### src/rtl/dmem_ctrl.sv
// Data-memory controller: streams an image into RAM, hands the RAM to the
// processor, then streams the downsampled result back out to the host.
module dmem_ctrl #(
  parameter int unsigned IMG_SIZE = 65536,
  parameter logic [18:0] OUT_BASE = 19'h10000,
  parameter int unsigned OUT_SIZE = 16384
) (
  input  logic        clk,
  input  logic        RST,
  input  logic        load_go,
  input  logic        host_valid,
  input  logic [7:0]  host_data,
  output logic        host_ready,
  output logic        out_valid,
  output logic [7:0]  out_data,
  input  logic        out_ready,
  input  logic [1:0]  MEM,
  input  logic [18:0] proc_addr,
  input  logic [7:0]  proc_wdata,
  output logic [7:0]  proc_rdata,
  input  logic        status,
  output logic        processor_start,
  output logic [18:0] ram_addr,
  output logic [7:0]  ram_wdata,
  output logic        ram_we,
  input  logic [7:0]  ram_rdata,
  output logic        busy,
  output logic        done
);

  typedef enum logic [2:0] {
    IDLE, LOAD, START, RUN, DUMP_RD, DUMP_WAIT, DUMP_OUT, DONE
  } state_t;

  localparam logic [18:0] IMG_LAST = 19'(IMG_SIZE - 1);
  localparam logic [18:0] OUT_LAST = 19'(OUT_SIZE - 1);

  state_t      state;
  logic [18:0] cnt;
  logic [7:0]  out_reg;
  logic        status_q;

  always_ff @(posedge clk or posedge RST) begin
    if (RST) begin
      state    <= IDLE;
      cnt      <= '0;
      out_reg  <= '0;
      status_q <= 1'b0;
    end else begin
      status_q <= status;
      case (state)
        IDLE, DONE: begin
          if (load_go) begin
            state <= LOAD;
            cnt   <= '0;
          end
        end
        LOAD: begin
          if (host_valid) begin
            cnt <= cnt + 19'd1;
            if (cnt == IMG_LAST) state <= START;
          end
        end
        START: state <= RUN;
        RUN: begin
          // Only a fresh rising edge ends the run; a level left over from a
          // previous job must drop first.
          if (status && !status_q) begin
            state <= DUMP_RD;
            cnt   <= '0;
          end
        end
        DUMP_RD:   state <= DUMP_WAIT;
        DUMP_WAIT: begin
          out_reg <= ram_rdata;
          state   <= DUMP_OUT;
        end
        DUMP_OUT: begin
          if (out_ready) begin
            if (cnt == OUT_LAST) begin
              state <= DONE;
            end else begin
              cnt   <= cnt + 19'd1;
              state <= DUMP_RD;
            end
          end
        end
        default: state <= IDLE;
      endcase
    end
  end

  always_comb begin
    host_ready      = 1'b0;
    out_valid       = 1'b0;
    processor_start = 1'b0;
    ram_we          = 1'b0;
    ram_addr        = '0;
    ram_wdata       = '0;
    case (state)
      LOAD: begin
        host_ready = 1'b1;
        if (host_valid) begin
          ram_we    = 1'b1;
          ram_addr  = cnt;
          ram_wdata = host_data;
        end
      end
      START: processor_start = 1'b1;
      RUN: begin
        ram_addr  = proc_addr;
        ram_wdata = proc_wdata;
        ram_we    = (MEM == 2'b10);
      end
      DUMP_RD:  ram_addr  = OUT_BASE + cnt;
      DUMP_OUT: out_valid = 1'b1;
      default: ;
    endcase
  end

  assign out_data   = out_reg;
  assign proc_rdata = ram_rdata;
  assign busy       = (state != IDLE) && (state != DONE);
  assign done       = (state == DONE);

endmodule

### config.mk
export PLATFORM = ihp-sg13g2
export DESIGN_NAME = dmem_ctrl
export DESIGN_NICKNAME = d
export VERILOG_FILES = /design/src/rtl/dmem_ctrl.sv
export SDC_FILE = /design/constraint.sdc
export NUM_CORES = 1
export LEC_CHECK = 0
export BUFFER_PORTS_ARGS = -buffer_cell sg13g2_buf_2
export CAP_MARGIN = 20
export CORE_MARGIN = 20
export CORE_UTILIZATION = 34
export CTS_CLUSTER_DIAMETER = 40
export DETAILED_ROUTE_END_ITERATION = 10
export SLEW_MARGIN = 20
export SYNTH_ARGS = -nofsm -noshare
export SYNTH_HDL_FRONTEND = slang
export SYNTH_SLANG_ARGS = --single-unit
### constraint.sdc
create_clock -name clk -period 1.3 [get_ports clk]
set_input_delay 0 -clock clk [delete_from_list [all_inputs] [get_ports clk]]
set_output_delay 0 -clock clk [all_outputs]
set_load 0.005 [all_outputs]
==> impl_metrics.json, run 1 <==
{
  "worstSetupPathDepth": 8,
  "place_area_um2": 5140,
  "tritoncts": "done",
  "synth_nets": 350,
  "die-area_um2": 22300,
  "cts_max_level": 3,
  "post-route-period-util_pct": 97.0,
  "ys_types": 28,
  "setup_viol": 0,
  "netlist_area_um2": 4060,
  "cts.sinks": 31,
  "avgViaCountPerCell": 5.66,
  "cts_inserted_buffers": 9,
  "synthToLayoutAreaGrowth_pct": 43.0,
  "multiInputGateArea_um2": 2120,
  "first_pass_iters": 4,
  "cpMostUsedCell": "buf_1",
  "ir_drop_mv": 20.3,
  "register_area_um2": 1520,
  "vias": 2594,
  "rr_worst_depth": 8,
  "antenna_found_initial": 0,
  "core_area_um2": 11500,
  "synth_top_cell_area_share_pct": 37.5,
  "required_ns": 1.41,
  "synth_area_leaders": "dfrbpq_1 (37%), a21oi_1 (7.6%), mux2_1 (7.6%)",
  "crit_chain": "buf_1, nand2_2, a21o_1, a221oi_1, buf_2, buf_1, nand3_1, mux2_1",
  "slew_headroom_pct": 87.4,
  "synth-seq-cells": 31,
  "power_density_nw_per_um2": 765,
  "max_freq_mhz": 793,
  "rows": 28,
  "clockBufferDepth": 2,
  "yosys_warnings": 1,
  "path_max_fanout": 8,
  "r2r_start": "state[0]",
  "place_congestion": 0.528,
  "hold_viol": 0,
  "reg2reg_to": "cnt[8]",
  "crit_type": "flop to flop",
  "synthCells": 299,
  "wl_per_cell_um": 24.5,
  "min_path_type": "input port to asynchronous set/reset pin",
  "slowest_stage": "dfrbpq_2",
  "cp.arrival_ns": 1.37,
  "grt_max_degree": 9,
  "cts_root_buf": "buf_4",
  "critPathBufInv": 3,
  "critPathMaxStageDelay_ns": 0.24,
  "final_common_cell": "buf_2",
  "start_util_pct": 35.2,
  "avgSynthCellArea_um2": 13.6,
  "nFillCells": 696,
  "cap_violations": 0,
  "grt_pass1_wl_mm": 16.6,
  "nNetsFinal": 510,
  "path_clk_slew_ns": 0.04,
  "fin_util_pct": 50.3,
  "cp_top_family": "buffers and inverters",
  "die_h_um": 149,
  "finalCriticalPeriod_ns": 1.26,
  "drv_fanout": 0,
  "dr.first_iter.drc_count": 123,
  "slew_violations": 0,
  "yosysSeqAreaShare_pct": 37.5,
  "worst_clock_skew_ns": 0.00311,
  "clkLatencyLatePin_ns": 0.22,
  "io_pins": 100,
  "design_area_um2": 5800,
  "yosysTopAreaCell": "dfrbpq_1",
  "grt_pass1_vias": 2546,
  "layout-drive-gt1-share_pct": 32.8,
  "final_cell_mix": "buf_2 (110), inv_1 (49), buf_1 (41)",
  "grt_use_total_pct": 6.70,
  "outcome": "finished, final reports clean",
  "worst_pin_slew_ns": 0.317,
  "chipWidth_um": 149,
  "cp-start-kind": "flop",
  "rsz0062_at_grt": "yes",
  "p_leak_nw": 393,
  "routed_wl_mm": 11.2,
  "reg2reg_slack_ns": 0.04,
  "taps": 0,
  "overflow": 0,
  "antenna_left": 0,
  "num_antenna_cells": 0,
  "cp-end-kind": "flop",
  "synth_top_flop_cell": "dfrbpq_1",
  "drc": 0,
  "dpl.hpwl_mm": 8.92,
  "io_buffers": 99
}
-- sequential cells by signal, indices dropped and copies added, names as in the netlist --
signal,flops
state,3
status_q,1
cnt,19
out_data,8
-- layer usage --
layer	GRT usage [%]	wire (um)	vias up
Metal5	0	0	-
Metal4	0.0843	367	0
Metal3	10.0	4600	45
Metal2	17.6	6250	1174
Metal1	-	-	1375
-- per-stage QoR --
stage	hold slack (ns)	instances	worst slack, ns	setup TNS, ns	power [mW]
global placement	0.100	419	0.0389	0	3.58
floorplan	0.0322	299	0.119	0	2.83
detailed placement	0.101	419	0.0185	0	3.63
global route	0.0889	458	-0.0660	-0.933	4.71
finish	0.0741	458	0.0388	0	4.43
CTS	0.0793	447	0.00163	0	4.33
-- worst register-to-register path, stage delays in order (launching register included) --
cell and delay [ns]:
dfrbpq_2 0.24, buf_1 0.10, nand2_2 0.04, a21o_1 0.12, a221oi_1 0.15, buf_2 0.16, buf_1 0.09, nand3_1 0.10
mux2_1 0.15
-- synth_stat cells, drive strengths merged, types with 4 or more instances --
cell    instances
inv            48
a21oi          34
dfrbpq         31
a22oi          27
buf            26
mux2           17
nand3          14
nor3           14
nand2          12
a21o           11
nor2           10
and2            9
o21ai           8
nand4           6
nor2b           6
and3            4
nor4            4
or2             4
-- area by class of cell --
cell class,instances,area share (%)
repair buffers,175,30.2
flip-flops and latches,31,26.3
inverters,48,4.51
clock inverters,1,0.0939
multi-input cells,194,36.7
clock buffers,9,2.25
-- where the power goes --
| group | internal [mW] | total [mW] | switching, mW |
|---|---|---|---|
| Sequential | 1.59 | 1.70 | 0.102 |
| Clock | 0.255 | 0.481 | 0.226 |
| Combinational | 1.18 | 2.26 | 1.08 |
-- worst max path at each step --
stage	slack [ns]	endpoint	start
final	0.04	cnt[8]	state[0]
after global routing	-0.07	ram_addr[9]	state[0]
after CTS	0.002	ram_addr[8]	state[1]
after detailed placement	0.02	cnt[18]	state[1]
after global placement	0.04	ram_addr[4]	state[0]
after floorplan	0.12	cnt[14]	state[1]
-- kinds of logic (layout without fill, tap and decap cells) --
logic type,count (synthesis),in the layout,synth area share (%)
xor gates and xnor gates,1,1,0.358
buffers and inverters,74,233,11.8
DFF,31,31,37.5
and+or+nand+nor,93,93,21.7
AOI/OAI and AO/OA,83,83,21.1
muxes,17,17,7.61
-- timing repair --
| action | 4_1_cts | 5_1_grt |
|---|---|---|
| pin swaps | 1 | 8 |
| endpoints found under the setup margin | 27 | 45 |
| setup buffers | 9 | 11 |
| gates resized for setup | 14 | 25 |
| endpoints found under the hold margin | 9 | 0 |
| hold buffers | 9 | 0 |
| gates cloned | 0 | 0 |
(Power assumes the default switching activity.)
==> inputs of run 2 (changes only) <==
--- a/config.mk
+++ b/config.mk
@@ -7,7 +7,7 @@
 export LEC_CHECK = 0
 export BUFFER_PORTS_ARGS = -buffer_cell sg13g2_buf_2
 export CAP_MARGIN = 20
-export CORE_MARGIN = 20
+export CORE_MARGIN = 22
 export CORE_UTILIZATION = 34
 export CTS_CLUSTER_DIAMETER = 40
 export DETAILED_ROUTE_END_ITERATION = 10
==> run 2 against run 1 <==
  * Routed wire length decreased by 0.54%
  * Worst hold slack improved by 0.058 ns
  * Critical path depth is 3 lower
==> impl_metrics.json, run 2 (synthesis results as in run 1) <==
{
  "num_antenna_cells": 0,
  "power_density_nw_per_um2": 779,
  "min_path_type": "input port to asynchronous set/reset pin",
  "drv_fanout": 0,
  "wl_metal4_um": 211,
  "ir_drop_mv": 8.86,
  "core_area_um2": 11500,
  "nNetsFinal": 511,
  "place_congestion": 0.572,
  "reg2reg_to": "state[0]",
  "required_ns": 1.39,
  "die_h_um": 153,
  "dr.first_iter.drc_count": 121,
  "post-route-period-util_pct": 96.3,
  "nFillCells": 670,
  "fin_tns_setup_ns": 0,
  "slew_violations": 0,
  "max_freq_mhz": 799,
  "slowest_stage": "nor4_1",
  "worst_pin_slew_ns": 0.279,
  "grt_pass1_vias": 2581,
  "slew_headroom_pct": 88.9,
  "antenna_left": 0,
  "critPathMaxStageDelay_ns": 0.28,
  "die-area_um2": 23500,
  "cts.sinks": 31,
  "largest-register": "cnt",
  "synthToLayoutAreaGrowth_pct": 44.8,
  "cp_top_family": "simple AND/OR/NAND/NOR gates",
  "wl_metal2_mm": 6.20,
  "cp-start-kind": "flop",
  "outcome": "finished, final reports clean",
  "io_buffers": 99,
  "layout-drive-gt1-share_pct": 33.6,
  "cpMostUsedCell": "or2_1",
  "rsz0062_at_grt": "yes",
  "io_pins": 100,
  "clkLatencyLatePin_ns": 0.22,
  "clockBufferDepth": 2,
  "routed_wl_mm": 11.2,
  "r2r_start": "cnt[10]",
  "antenna_found_initial": 0,
  "setup_viol": 0,
  "cts_inserted_buffers": 9,
  "path_clk_slew_ns": 0.04,
  "first_pass_iters": 4,
  "dpl.hpwl_mm": 8.97,
  "reg2reg_slack_ns": 0.05,
  "cts_root_buf": "buf_4",
  "largest_register_ffs": 19,
  "cp-end-kind": "flop",
  "finalCriticalPeriod_ns": 1.25,
  "taps": 0,
  "chipWidth_um": 153,
  "drc": 0,
  "crit_chain": "nand4_1, or2_1, nor4_1, or2_1, a221oi_1",
  "grt_pass1_wl_mm": 16.6,
  "tritoncts": "done",
  "rows": 28,
  "worst_clock_skew_ns": 0.00328,
  "hold_viol": 0,
  "final_cell_mix": "buf_2 (110), inv_1 (49), buf_1 (36)",
  "final_common_cell": "buf_2",
  "cp.arrival_ns": 1.34,
  "start_util_pct": 35.2,
  "overflow": 0,
  "wl_per_cell_um": 24.3,
  "power_mw": 4.57,
  "crit_type": "flop to flop",
  "cap_violations": 0,
  "grt_use_total_pct": 6.26,
  "grt_max_degree": 9,
  "rr_worst_depth": 5,
  "cts_max_level": 3,
  "dr_wl_metal3_mm": 4.75,
  "vias": 2540,
  "path_max_fanout": 4,
  "critPathBufInv": 0,
  "avgViaCountPerCell": 5.53,
  "p_leak_nw": 395
}
-- run 2: cell count changes in the layout (fill, tap and decap cells not counted), sizes merged --
cell	before	now
buf	175	176
-- run 2: power breakdown --
group | total, mW | switching [mW] | internal (mW)
clock network | 0.477 | 0.223 | 0.255
logic | 2.39 | 1.08 | 1.31
registers | 1.71 | 0.108 | 1.60
total | 4.57 | 1.41 | 3.16
-- run 2: per-stage QoR --
stage,setup slack [ns],area (um^2),hold WS [ns],util [%],cells
finish,0.0485,5870,0.132,50.9,459
global route,-0.0263,5870,0.148,50.9,459
CTS,0.000885,5580,0.121,48.4,450
detailed placement,-0.0915,5210,0.102,45.2,425
global placement,0.0591,5210,0.105,45.2,424
floorplan,0.119,4060,0.0322,-,299
-- run 2: routing by layer --
metal,vias up,part of all wire [%],GRT usage [%]
Metal1,1378,-,-
Metal5,-,0,0
Metal2,1119,56,16.2
Metal4,0,1.9,0
Metal3,43,43,9.68
-- run 2: worst max-delay path by stage --
stage          cells past startpoint  slack, ns           end      from
4_1_cts                            9     0.0009  ram_addr[10]  state[2]
5_1_grt                            7      -0.03       cnt[17]  state[1]
3_3_place_gp                       6       0.06       cnt[14]  state[2]
2_1_floorplan                      7       0.12       cnt[14]  state[1]
6_report                           5       0.05      state[0]   cnt[10]
3_5_place_dp                       9      -0.09        cnt[8]  state[1]
-- run 2: timing repair --
| action | 4_1_cts | 5_1_grt |
|---|---|---|
| hold buffers | 9 | 0 |
| endpoints found under the setup margin | 31 | 48 |
| hold endpoints to repair | 9 | 0 |
| pin swaps | 1 | 11 |
| setup buffers | 6 | 9 |
| gates resized for setup | 12 | 31 |
-- run 2: worst register-to-register path, stage delays in order, from the launching register on --
cell and delay (ns):
dfrbpq_1 0.22, nand4_1 0.21, or2_1 0.20, nor4_1 0.28
or2_1 0.13, a221oi_1 0.08
-- run 2: layout make-up --
type / instances / area [um^2] / area share [%]
clock buffers: 9 / 131 / 2.22
clock inverters: 1 / 5.44 / 0.0927
inverters: 48 / 261 / 4.45
multi-input cells: 194 / 2100 / 35.8
flip-flops and latches: 31 / 1530 / 26.0
repair buffers: 176 / 1850 / 31.4
==> inputs of run 3 (changes only) <==
--- a/config.mk
+++ b/config.mk
@@ -11,6 +11,7 @@
 export CORE_UTILIZATION = 34
 export CTS_CLUSTER_DIAMETER = 40
 export DETAILED_ROUTE_END_ITERATION = 10
+export PLACE_DENSITY = 0.55
 export SLEW_MARGIN = 20
 export SYNTH_ARGS = -nofsm -noshare
 export SYNTH_HDL_FRONTEND = slang
==> run 3 against run 2 <==
  * Clock skew rose by 0.0021 ns
  * Sequential cell count stayed put
  * Worst hold slack worse by 0.0080 ns
  * Combinational power rose by 4%
  * Worst setup slack got worse by 0.026 ns
  * Largest power group unchanged
==> impl_metrics.json, run 3 (synthesis results as in run 1) <==
{
  "outcome": "finished, final reports clean",
  "worst_pin_slew_ns": 0.237,
  "cap_violations": 0,
  "nNetsFinal": 517,
  "post-route-period-util_pct": 98.3,
  "place_congestion": 0.566,
  "antenna_found_initial": 0,
  "rows": 28,
  "cts_root_buf": "buf_4",
  "crit_type": "flop to flop",
  "required_ns": 1.41,
  "die-area_um2": 23500,
  "final_common_cell": "buf_2",
  "finalCriticalPeriod_ns": 1.28,
  "power_density_nw_per_um2": 795,
  "grt_max_degree": 9,
  "dpl.hpwl_mm": 9.12,
  "tritoncts": "done",
  "core_area_um2": 11500,
  "grt_pass1_wl_mm": 17.4,
  "vias": 2637,
  "chipWidth_um": 153,
  "first_pass_iters": 4,
  "worst_clock_skew_ns": 0.00541,
  "ir_drop_mv": 12.1,
  "io_buffers": 99,
  "dr.first_iter.drc_count": 105,
  "grt_use_total_pct": 6.62,
  "antenna_left": 0,
  "cp-end-kind": "flop",
  "p_leak_nw": 386,
  "clkLatencyLatePin_ns": 0.22,
  "drc": 0,
  "drv_fanout": 0,
  "die_h_um": 153,
  "avgViaCountPerCell": 5.67,
  "clockBufferDepth": 2,
  "design_area_um2": 5880,
  "cp.arrival_ns": 1.39,
  "max_freq_mhz": 783,
  "num_antenna_cells": 0,
  "path_clk_slew_ns": 0.04,
  "taps": 0,
  "synthToLayoutAreaGrowth_pct": 45.0,
  "cts_max_level": 3,
  "overflow": 0,
  "cts.sinks": 31,
  "cp-start-kind": "flop",
  "nFillCells": 712,
  "grt_pass1_vias": 2646,
  "place_area_um2": 5190,
  "largest-register": "cnt",
  "largest_register_ffs": 19,
  "slew_headroom_pct": 90.5,
  "power_mw": 4.67,
  "setup_viol": 0,
  "slew_violations": 0,
  "min_path_type": "input port to asynchronous set/reset pin",
  "layout-drive-gt1-share_pct": 32.5,
  "rsz0062_at_grt": "yes",
  "cts_inserted_buffers": 9,
  "hold_viol": 0,
  "path_max_fanout": 7,
  "wl_per_cell_um": 25.2,
  "final_cell_mix": "buf_2 (112), inv_1 (49), buf_1 (44)",
  "rr_worst_depth": 7,
  "io_pins": 100,
  "multiInputGateArea_um2": 2100,
  "register_area_um2": 1520,
  "start_util_pct": 35.2,
  "routed_wl_mm": 11.7
}
run 3: layout make-up:
cell class                      count  share of cell area, %
Clock buffer                        9                   2.22
Clock inverter                      1                 0.0926
Inverter                           48                   4.44
Multi-Input combinational cell    194                   35.7
Sequential cell                    31                   25.9
Timing Repair Buffer              182                   31.6
run 3: timing repair:
item                       4_1_cts  5_1_grt
setup endpoints to repair       37       43
gates resized for setup         19       20
setup buffers                   13       12
hold endpoints to repair         9        0
pin swaps                        3       14
hold buffers                     9        0
run 3: worst paths after layout:
check	from	endpoint	slack, ns
worst max-delay path	state[1]	cnt[14]	0.02
min in group clk	out_ready	state[0]	0.20
worst min register to register	out_data[1]	out_data[1]	0.32
worst max register to register	state[1]	cnt[14]	0.02
worst min-delay path	RST	cnt[11]	0.12
max in group asynchronous	RST	cnt[1]	0.87
run 3: layer usage:
metal	wire, um	up-vias	global-route usage, %
Metal4	265	4	0.0783
Metal2	6390	1189	16.8
Metal1	-	1392	-
Metal5	37	-	0
Metal3	5020	52	10.4
run 3: critical path, stage by stage, from the launching register on:
cell and delay [ns]:
dfrbpq_2 0.21, buf_1 0.09, nand2b_2 0.12, and2_1 0.09
a221oi_1 0.16, buf_2 0.16, and3_1 0.16, mux2_1 0.16
run 3: report_power, final:
part	total (mW)	switching, mW	internal [mW]
clock network	0.491	0.236	0.255
registers	1.69	0.0965	1.59
logic	2.49	1.14	1.36
run 3: metrics by stage:
step	cells	setup TNS [ns]	setup WS (ns)	utilization (%)	hold WS (ns)
global placement	424	0	0.0430	45.0	0.100
detailed placement	424	-0.244	-0.0469	45.0	0.103
CTS	454	0	0.00295	49.0	0.115
floorplan	299	0	0.119	-	0.0322
finish	465	0	0.0221	51.0	0.124
global route	465	-0.420	-0.0405	51.0	0.138
